File: config.mk
export PLATFORM = ihp-sg13g2
export DESIGN_NAME = gp_control_unit
export DESIGN_NICKNAME = d
export VERILOG_FILES = /design/src/rtl/gp_ctrl_pkg.sv /design/src/rtl/key_edge_detect.sv /design/src/rtl/gp_control_unit.sv
export SDC_FILE = /design/constraint.sdc
export NUM_CORES = 1
export LEC_CHECK = 0
export BUFFER_PORTS_ARGS = -buffer_cell sg13g2_buf_1
export CAP_MARGIN = 40
export CORE_AREA = 20 20 83 86
export CTS_BUF_LIST = sg13g2_buf_4
export CTS_CLUSTER_DIAMETER = 50
export DETAILED_ROUTE_END_ITERATION = 8
export DIE_AREA = 0 0 103 106
export HOLD_SLACK_MARGIN = 0.08
export SLEW_MARGIN = 15
export SYNTH_ARGS = -nofsm -noshare
export SYNTH_HDL_FRONTEND = slang
export SYNTH_SLANG_ARGS = --single-unit
File: constraint.sdc
create_clock -name clock -period 0.8 [get_ports clock]
set_clock_uncertainty 0.15 [all_clocks]
set_input_delay 0.12 -clock clock [delete_from_list [all_inputs] [get_ports clock]]
set_output_delay 0.12 -clock clock [all_outputs]
set_load 0.1 [all_outputs]
File: src/rtl/gp_ctrl_pkg.sv
// gp_ctrl_pkg: shared opcode, state and A-source encodings for the control unit
package gp_ctrl_pkg;

    localparam logic [2:0] OP_LOAD  = 3'b000;
    localparam logic [2:0] OP_STORE = 3'b001;
    localparam logic [2:0] OP_ADD   = 3'b010;
    localparam logic [2:0] OP_SUB   = 3'b011;
    localparam logic [2:0] OP_INPUT = 3'b100;
    localparam logic [2:0] OP_JZ    = 3'b101;
    localparam logic [2:0] OP_JPOS  = 3'b110;
    localparam logic [2:0] OP_HALT  = 3'b111;

    localparam logic [1:0] ASEL_ALU = 2'b00;
    localparam logic [1:0] ASEL_IN  = 2'b01;
    localparam logic [1:0] ASEL_RAM = 2'b10;

    // Binary state codes double as the debug State output value
    typedef enum logic [3:0] {
        S_INIT   = 4'd0,
        S_FETCH  = 4'd1,
        S_DECODE = 4'd2,
        S_LOAD   = 4'd3,
        S_STORE  = 4'd4,
        S_ADD    = 4'd5,
        S_SUB    = 4'd6,
        S_INPUT  = 4'd7,
        S_JZ     = 4'd8,
        S_JPOS   = 4'd9,
        S_HALT   = 4'd10
    } state_t;

    // Map an opcode to the execute state that DECODE branches into
    function automatic state_t decode_op(input logic [2:0] op);
        case (op)
            OP_LOAD:  return S_LOAD;
            OP_STORE: return S_STORE;
            OP_ADD:   return S_ADD;
            OP_SUB:   return S_SUB;
            OP_INPUT: return S_INPUT;
            OP_JZ:    return S_JZ;
            OP_JPOS:  return S_JPOS;
            default:  return S_HALT;
        endcase
    endfunction

endpackage

File: src/rtl/key_edge_detect.sv
// key_edge_detect: synchronises an asynchronous key and emits a one-cycle rising-edge pulse
module key_edge_detect #(
    parameter int SYNC_STAGES = 2
) (
    input  logic clock,
    input  logic Reset,
    input  logic key,
    output logic pulse
);

    logic [SYNC_STAGES-1:0] sync_q, sync_d;
    logic                   prev_q, prev_d;

    // Shift the key through the synchroniser and remember the last synchronised level
    always_comb begin
        sync_d = {sync_q[SYNC_STAGES-2:0], key};
        prev_d = sync_q[SYNC_STAGES-1];
    end

    // Synchroniser and edge flops, cleared asynchronously by the system reset
    always_ff @(posedge clock or negedge Reset) begin
        if (!Reset) begin
            sync_q <= '0;
            prev_q <= 1'b0;
        end else begin
            sync_q <= sync_d;
            prev_q <= prev_d;
        end
    end

    assign pulse = sync_q[SYNC_STAGES-1] & ~prev_q;

endmodule

File: src/rtl/gp_control_unit.sv
// gp_control_unit: fetch/decode/execute FSM driving the 8-bit datapath control lines
module gp_control_unit
    import gp_ctrl_pkg::*;
#(
    parameter int SYNC_STAGES = 2,
    parameter bit INPUT_WAIT  = 1'b1
) (
    input  logic       clock,
    input  logic       Reset,
    input  logic [2:0] IR,
    input  logic       Aeq0,
    input  logic       Apos,
    input  logic       Enter,
    output logic       PCload,
    output logic       JMPmux,
    output logic       IRload,
    output logic       Meminst,
    output logic       MemWr,
    output logic       Aload,
    output logic       Sub,
    output logic [1:0] Asel,
    output logic       Halted,
    output logic [3:0] State
);

    state_t state_q, state_d;
    logic   enter_pulse;
    logic   input_go;

    key_edge_detect #(
        .SYNC_STAGES(SYNC_STAGES)
    ) u_key (
        .clock(clock),
        .Reset(Reset),
        .key  (Enter),
        .pulse(enter_pulse)
    );

    // An edge arriving outside INPUT simply expires; only INPUT consumes it
    assign input_go = !INPUT_WAIT || enter_pulse;

    // Next-state and Moore control decode; JZ/JPOS PCload follows the stable status flag
    always_comb begin
        state_d = state_q;
        PCload  = 1'b0;
        JMPmux  = 1'b0;
        IRload  = 1'b0;
        Meminst = 1'b0;
        MemWr   = 1'b0;
        Aload   = 1'b0;
        Sub     = 1'b0;
        Asel    = ASEL_ALU;
        Halted  = 1'b0;
        case (state_q)
            S_INIT: state_d = S_FETCH;
            S_FETCH: begin
                IRload  = 1'b1;
                PCload  = 1'b1;
                state_d = S_DECODE;
            end
            S_DECODE: begin
                Meminst = 1'b1;
                state_d = decode_op(IR);
            end
            S_LOAD: begin
                Meminst = 1'b1;
                Asel    = ASEL_RAM;
                Aload   = 1'b1;
                state_d = S_FETCH;
            end
            S_STORE: begin
                Meminst = 1'b1;
                MemWr   = 1'b1;
                state_d = S_FETCH;
            end
            S_ADD: begin
                Meminst = 1'b1;
                Aload   = 1'b1;
                state_d = S_FETCH;
            end
            S_SUB: begin
                Meminst = 1'b1;
                Aload   = 1'b1;
                Sub     = 1'b1;
                state_d = S_FETCH;
            end
            S_INPUT: begin
                Asel    = ASEL_IN;
                Aload   = input_go;
                state_d = input_go ? S_FETCH : S_INPUT;
            end
            S_JZ: begin
                JMPmux  = 1'b1;
                Meminst = 1'b1;
                PCload  = Aeq0;
                state_d = S_FETCH;
            end
            S_JPOS: begin
                JMPmux  = 1'b1;
                Meminst = 1'b1;
                PCload  = Apos;
                state_d = S_FETCH;
            end
            S_HALT: Halted = 1'b1;
            default: state_d = S_INIT;
        endcase
    end

    // State register; reset forces INIT so every control drops at once
    always_ff @(posedge clock or negedge Reset) begin
        if (!Reset) state_q <= S_INIT;
        else        state_q <= state_d;
    end

    assign State = state_q;

endmodule
-- After elaboration in Yosys (flattened, before gate mapping)
Cells that the tools add are included.
- output and inout bits: 14
- register bits after elaboration: 7
- word-level logic and storage cells: 39
- equal/unequal tests: 16
- reductions and logical operators: 6
- mux-type cells: 12
- bitwise operators: 2
- operator list (cell ; count):
    4-bit case mux with 7 select lines ; 1
    4-bit case mux with 5 select lines ; 1
    4-bit by 3-bit == test with 1-bit output, second input constant ; 4
    7-bit OR reduction ; 2
    4-bit == test, second input constant ; 3
    3-bit == test, second input constant ; 3
    4-bit by 2-bit == test with 1-bit output, second input constant ; 2
    3-bit by 2-bit == test with 1-bit output, second input constant ; 2
    1-bit 2-to-1 mux ; 6
    4-bit by 1-bit == test with 1-bit output, second input constant ; 1
    4-bit zero test ; 1
    2-bit case mux with 2 select lines ; 1
    3-bit by 1-bit == test with 1-bit output, second input constant ; 1
    3-bit zero test ; 1
    3-bit 2-to-1 mux ; 1
    1-bit case mux with 3 select lines ; 1
    3-bit OR reduction ; 1
    1-bit case mux with 2 select lines ; 1
    2-bit OR reduction ; 1
    1-bit bitwise AND ; 1
    1-bit NOT ; 1

-- Longest topological paths before layout
Gate-level depths: netlist of run 1.
- depth after elaboration: 4
- mapped depth: 5
- depth with buffers taken out: 4

-- By module
A second synthesis of run 1 with hierarchy kept.
- cells, all modules: 51
- area total of the unflattened synthesis: 780.2 um2
- by module, submodules not included (module ; area each (um2) ; times used ; cells an instance ; seq. area each (um2)):
    gp_control_unit ; 620.5 ; 1 ; 47 ; 196.0
    key_edge_detect ; 159.7 ; 1 ; 4 ; 147.0

-- Worst setup path after synthesis of run 1
No wires, ideal clock.
- kind: register to output
- start: reg state_q[1] (netlist: State[1])
- end: out Aload
- data arrival time: 1972 ps
- buffers on the path: 1
- stages on the path, launching flop included: 4
- path slack: -1442 ps
- cell sequence: dfrbpq_1 -> buf_8 -> nor2_1 -> nor4_1
- word-level cells in the longest chain between the ends: 3
- elaborated cells between the ends (all ways): 6
- classes of those cells: eq/ne: 4; mux: 1; reduce/logical: 1
- RTL lines (what ; line ; source):
    start, declared ; gp_control_unit.sv:26 ; state_t state_q, state_d;
    start signal, assigned ; gp_control_unit.sv:112 ; else state_q <= state_d;
    4-bit by 3-bit == test with 1-bit output / 4-bit by 2-bit == test with 1-bit output (equally long branches) ; gp_control_unit.sv:54 ; case (state_q)
    3-bit OR reduction (no source line) ; -- ;
    1-bit case mux with 2 select lines (*) ; gp_control_unit.sv:54 ;
    end, declared ; gp_control_unit.sv:19 ; output logic Aload,
Every way passes the cells marked *; elsewhere a longest branch is shown, timed or not.

-- Worst setup path after layout of run 1
- start: reg state_q[1] (netlist: State[1])
- end: out Halted
- word-level cells in the longest chain between the ends: 2
- RTL lines (what ; line ; source):
    4-bit == test ; gp_control_unit.sv:54 ;
    1-bit 2-to-1 mux ; gp_control_unit.sv:54 ;
    end, declared ; gp_control_unit.sv:22 ; output logic Halted,
Every way passes these cells.

==> qor.yml, run 1 <==
status: "finished, violations left"
violations: "setup timing"
rsz0062_at_grt: "true"
synth_nets: 64
port_buffers: 21
clk_path_buf_depth: 2
crit_path_max_fanout: 8
grt_overflow_total: 0
leakage_nw: 151
grt_max_degree: 9
grt_first_pass_wirelength_um: 3450
switching_share_pct: 46.7
p_switching_mw: 1.55
drive_gt1_share_pct: 45.4
critPathKind: "reg -> out"
p_seq_share_pct: 20.5
clock_power_share_pct: 6.8
finalSetupTns_ns: -3.43
synth_top_area_cell: "dfrbpq_1"
n_antenna_cell: 0
required_ns: 0.53
dp_hpwl_um: 1830
p_int_mw: 1.76
drt-pass1-iter-count: 3
arrival_ns: 0.83
pin_count: 22
syn_area_um2: 846
start_util_pct: 22.4
vias: 509
gp_congestion: 0.527
cp-start-kind: "register"
setup_viol_count_final: 18
areaGrowthSynthToFinish_pct: 94.2
die_h_um: 106
hold_path_depth: 0
maxCapViolations: 0
cts_tree: "built"
path_clk_slew_ns: 0.03
yosysSeqAreaShare_pct: 40.6
crit_path_max_incr_delay_ns: 0.23
routed_wl_um: 2190
hold_viol_final: 0
utilization_pct: 43.5
cp.depth: 4
root_buffer: "buf_4"
wl_per_cell_um: 20.3
period_needed_ns: 1.10
critPathCaptureType: "primary output"
clock_sinks: 7
path_cells: "nand2b_1 -> nor2_2 -> and2_2 -> buf_16"
drv_slew: 0
synth_top_area_share_pct: 40.6
synthTopCellsByArea: "dfrbpq_1, buf_8, nand2b_1"
die_w_um: 103
synth-main-ff-cell: "dfrbpq_1"
fin_area_um2: 1640
cts_max_level: 1
critPathTopFamily: "simple AND/OR/NAND/NOR gates"
timing.hold.ws_ns: 0.0467
route.detailed.drc: 0
hold_class: "reg -> reg"
taps: 0
numCtsBuffers: 3
cp.buffers_inverters: 1
ir_drop_uv: 13000
setup_slack_ns: -0.304
drv_fanout: 0
drt-initial-drc-count: 20
grt_pass1_vias: 552
fin_crit_sh_pct: 138
max_slew_margin_pct: 92.5
ff2ff_path_depth: 5
clk_latency_ns: 0.16
vias_per_cell: 4.71
syn_inst: 56
yosysUniqueCellTypes: 20
placed_area_um2: 1440
ant_nets: 0
antenna_found_initial: 0
p_per_area_nw_per_um2: 2020
yosys_warnings: 1
cts_hold_buffers: 1
max_freq_mhz: 906
coreArea_um2: 3770
power_frac_comb_pct: 72.6
synth_most_common_cell: "nor2_1"
synthTopCellsByCount: "nor2_1, dfrbpq_1, nand2b_1"
cp_slowest_cell: "dfrbpq_2"
final_nets: 117
track_usage_pct: 2.97
post_synth.cell_area_avg_um2: 15.1
dieArea_um2: 10900
synth-seq-cells: 7
worstMarginPinSlew_ns: 0.187
rows: 16
totalPowerFinal_mw: 3.31
==> final timing paths <==
check / startpoint / end / slack, ns
setup / recovery: State[1] / Halted / -0.30
hold / removal: u_key.sync_q[0] / u_key.sync_q[1] / 0.05
setup reg to reg: State[0] / State[2] / -0.11
hold reg to reg: u_key.sync_q[0] / u_key.sync_q[1] / 0.05
max in group asynchronous: Reset / u_key.sync_q[1] / 0.36
min in group asynchronous: Reset / State[2] / 0.12
==> stage by stage <==
step	setup slack, ns	std cells
after global placement	-0.131	100
after global routing	-0.369	108
after floorplan	-0.690	56
after detailed placement	-0.162	100
final	-0.304	108
after CTS	-0.317	107
==> worst reg2reg max path, stage by stage, from the launching register on <==
cell	delay (ns)
dfrbpq_2	0.21
buf_2	0.09
buf_1	0.09
nor2_1	0.07
a22oi_1	0.08
nor3_2	0.10
==> cells by family after synthesis <==
kind of cell	count (synthesis)	synth area share (%)
buffers and inverters	6	11.4
and+or+nand+nor	31	33.9
AOI/OAI and AO/OA	11	12.4
xor gates and xnor gates	1	1.72
DFF	7	40.6
==> layout by cell type (no fill, tap or decap), types with 4 or more instances in the layout <==
cell and count:
dfrbpq_2 4, buf_1 26, o21ai_1 5, nor2_2 6
buf_2 4, buf_8 17, nand2b_1 6, buf_4 5
==> state kept, by name, indices dropped and copies added (netlist names) <==
name and cells:
u_key.sync_q 2, u_key.prev_q 1, State 4
==> final cells by class <==
class	instances	area, um2
clock buffers	3	43.5
clock inverters	1	5.44
fillers	238	2130
inverters	2	10.9
multi-input cells	43	470
flip-flops and latches	7	350
repair buffers	52	762
==> power groups by stage <==
stage / Sequential [mW] / Clock [mW] / Combinational, mW
final: 0.680 / 0.227 / 2.40
after detailed placement: 0.685 / 0 / 2.25
after floorplan: 0.881 / 0 / 1.22
after CTS: 0.679 / 0.232 / 2.35
after global placement: 0.682 / 0 / 2.22
after global routing: 0.692 / 0.251 / 2.51
==> timing repair <==
action,4_1_cts,5_1_grt
setup buffers,4,1
hold endpoints to repair,3,2
cloned,0,0
setup endpoints to repair,18,18
gates resized for setup,8,7
pin swaps,8,3
==> per-layer routing <==
layer	share of wire (%)	up-vias	routed length [um]	global-route usage, %
Metal1	-	299	-	-
Metal2	58	206	1270	8.28
Metal3	42	4	915	4.21
Metal4	0.36	0	8	0
Metal5	0	-	0	0
(Power assumes the default switching activity.)
==> inputs of run 2 (changes only) <==
Settings changed: REMOVE_ABC_BUFFERS from default to 1.
==> qor.yml, run 2 (synthesized netlist as in run 1, its figures left out) <==
status: "finished, violations left"
violations: "setup timing"
final_nets: 124
critPathCaptureType: "primary output"
ff2ff_path_depth: 7
rsz0062_at_grt: "true"
crit_path_max_fanout: 7
areaGrowthSynthToFinish_pct: 112
vias: 616
crit-reg2reg-launch: "State[0]"
drv_slew: 0
grt_overflow_total: 0
die_h_um: 106
wl_per_cell_um: 22.3
leakage_nw: 149
setup.worst_path.start: "State[0]"
ant_nets: 0
largest_reg_flops: 4
pin_count: 22
cts_hold_buffers: 1
maxCapViolations: 0
totalPowerFinal_mw: 3.65
root_buffer: "buf_4"
cts_max_level: 1
ff_latch_area_um2: 350
setup_slack_ns: -0.316
drive_gt1_share_pct: 48.7
clk_latency_ns: 0.16
critPathKind: "reg -> out"
start_util_pct: 22.4
rows: 16
fillCellCount: 212
layout_common_cells: "buf_1, buf_8, buf_2"
ir_drop_uv: 20900
min_to: "u_key.sync_q[1]"
dp_hpwl_um: 1700
clk_path_buf_depth: 2
antenna_found_initial: 0
track_usage_pct: 3.37
route.detailed.drc: 0
die_w_um: 103
required_ns: 0.53
hold_class: "reg -> reg"
gp_congestion: 0.508
vias_per_cell: 5.36
final_common_cell: "buf_1"
grt_pass1_vias: 587
drt-initial-drc-count: 15
drt-pass1-iter-count: 4
taps: 0
max_slew_margin_pct: 92.8
period_needed_ns: 1.12
dieArea_um2: 10900
clock_sinks: 7
worstMarginPinSlew_ns: 0.179
setup_viol_count_final: 18
path_clk_slew_ns: 0.03
cts_tree: "built"
reg2reg_to: "State[1]"
hold_path.startpoint: "u_key.sync_q[0]"
multi_input_area_um2: 474
arrival_ns: 0.85
fin_crit_sh_pct: 139
n_antenna_cell: 0
routed_wl_um: 2570
drv_fanout: 0
dp_slack_ns: -0.218
hold_viol_final: 0
max_freq_mhz: 896
port_buffers: 21
coreArea_um2: 3770
hold_path_depth: 0
timing.hold.ws_ns: 0.0472
p_per_area_nw_per_um2: 2040
reg2reg_slack_ns: -0.30
numCtsBuffers: 3
grt_first_pass_wirelength_um: 3920
grt_max_degree: 9
cp-start-kind: "register"
[run 2: worst max-delay path by stage]
stage               endpoint  cells past startpoint
finish                IRload                      5
global route           Aload                      5
CTS                    Aload                      5
detailed placement     Aload                      5
global placement       Aload                      5
floorplan              Aload                      2
[run 2: area by class of cell]
| type | instances | area share (%) |
|---|---|---|
| clock inverters | 1 | 0.303 |
| repair buffers | 59 | 50.8 |
| multi-input cells | 43 | 26.4 |
| flip-flops and latches | 7 | 19.5 |
| clock buffers | 3 | 2.43 |
| inverters | 2 | 0.607 |
[run 2: through the flow]
| step | std cells | instance area [um2] | setup TNS, ns | utilization (%) |
|---|---|---|---|---|
| 3_3_place_gp | 99 | 1360 | -1.76 | 36.0 |
| 4_1_cts | 110 | 1720 | -3.49 | 45.6 |
| 6_report | 115 | 1790 | -3.90 | 47.5 |
| 2_1_floorplan | 52 | 760 | -10.22 | - |
| 3_5_place_dp | 99 | 1360 | -2.06 | 36.0 |
| 5_1_grt | 115 | 1790 | -4.79 | 47.5 |
[run 2: critical path, stage by stage (launching register included)]
cell and delay, ns:
dfrbpq_2 0.23, buf_2 0.11, buf_8 0.07, nand2b_1 0.07, nor2_2 0.08, buf_8 0.12
[run 2: timing repair]
item	in CTS	in global routing
hold endpoints to repair	2	1
pin swaps	9	6
setup endpoints to repair	18	18
resized for setup	32	12
cloned	0	0
setup buffers	7	7
[run 2: layer usage]
layer   part of all wire [%]  GRT usage, %  routed length (um)  vias up
Metal4                   5.6             0                 145        0
Metal2                    60          10.7                1550      281
Metal1                     -             -                   -      309
Metal3                    34          3.85                 873       26
Metal5                     0             0                   0        -
[run 2: report_power, final]
group	switching, mW	internal [mW]
clock	0.0801	0.140
sequential	0.0877	0.593
combinational	1.48	1.27
total	1.65	2.00
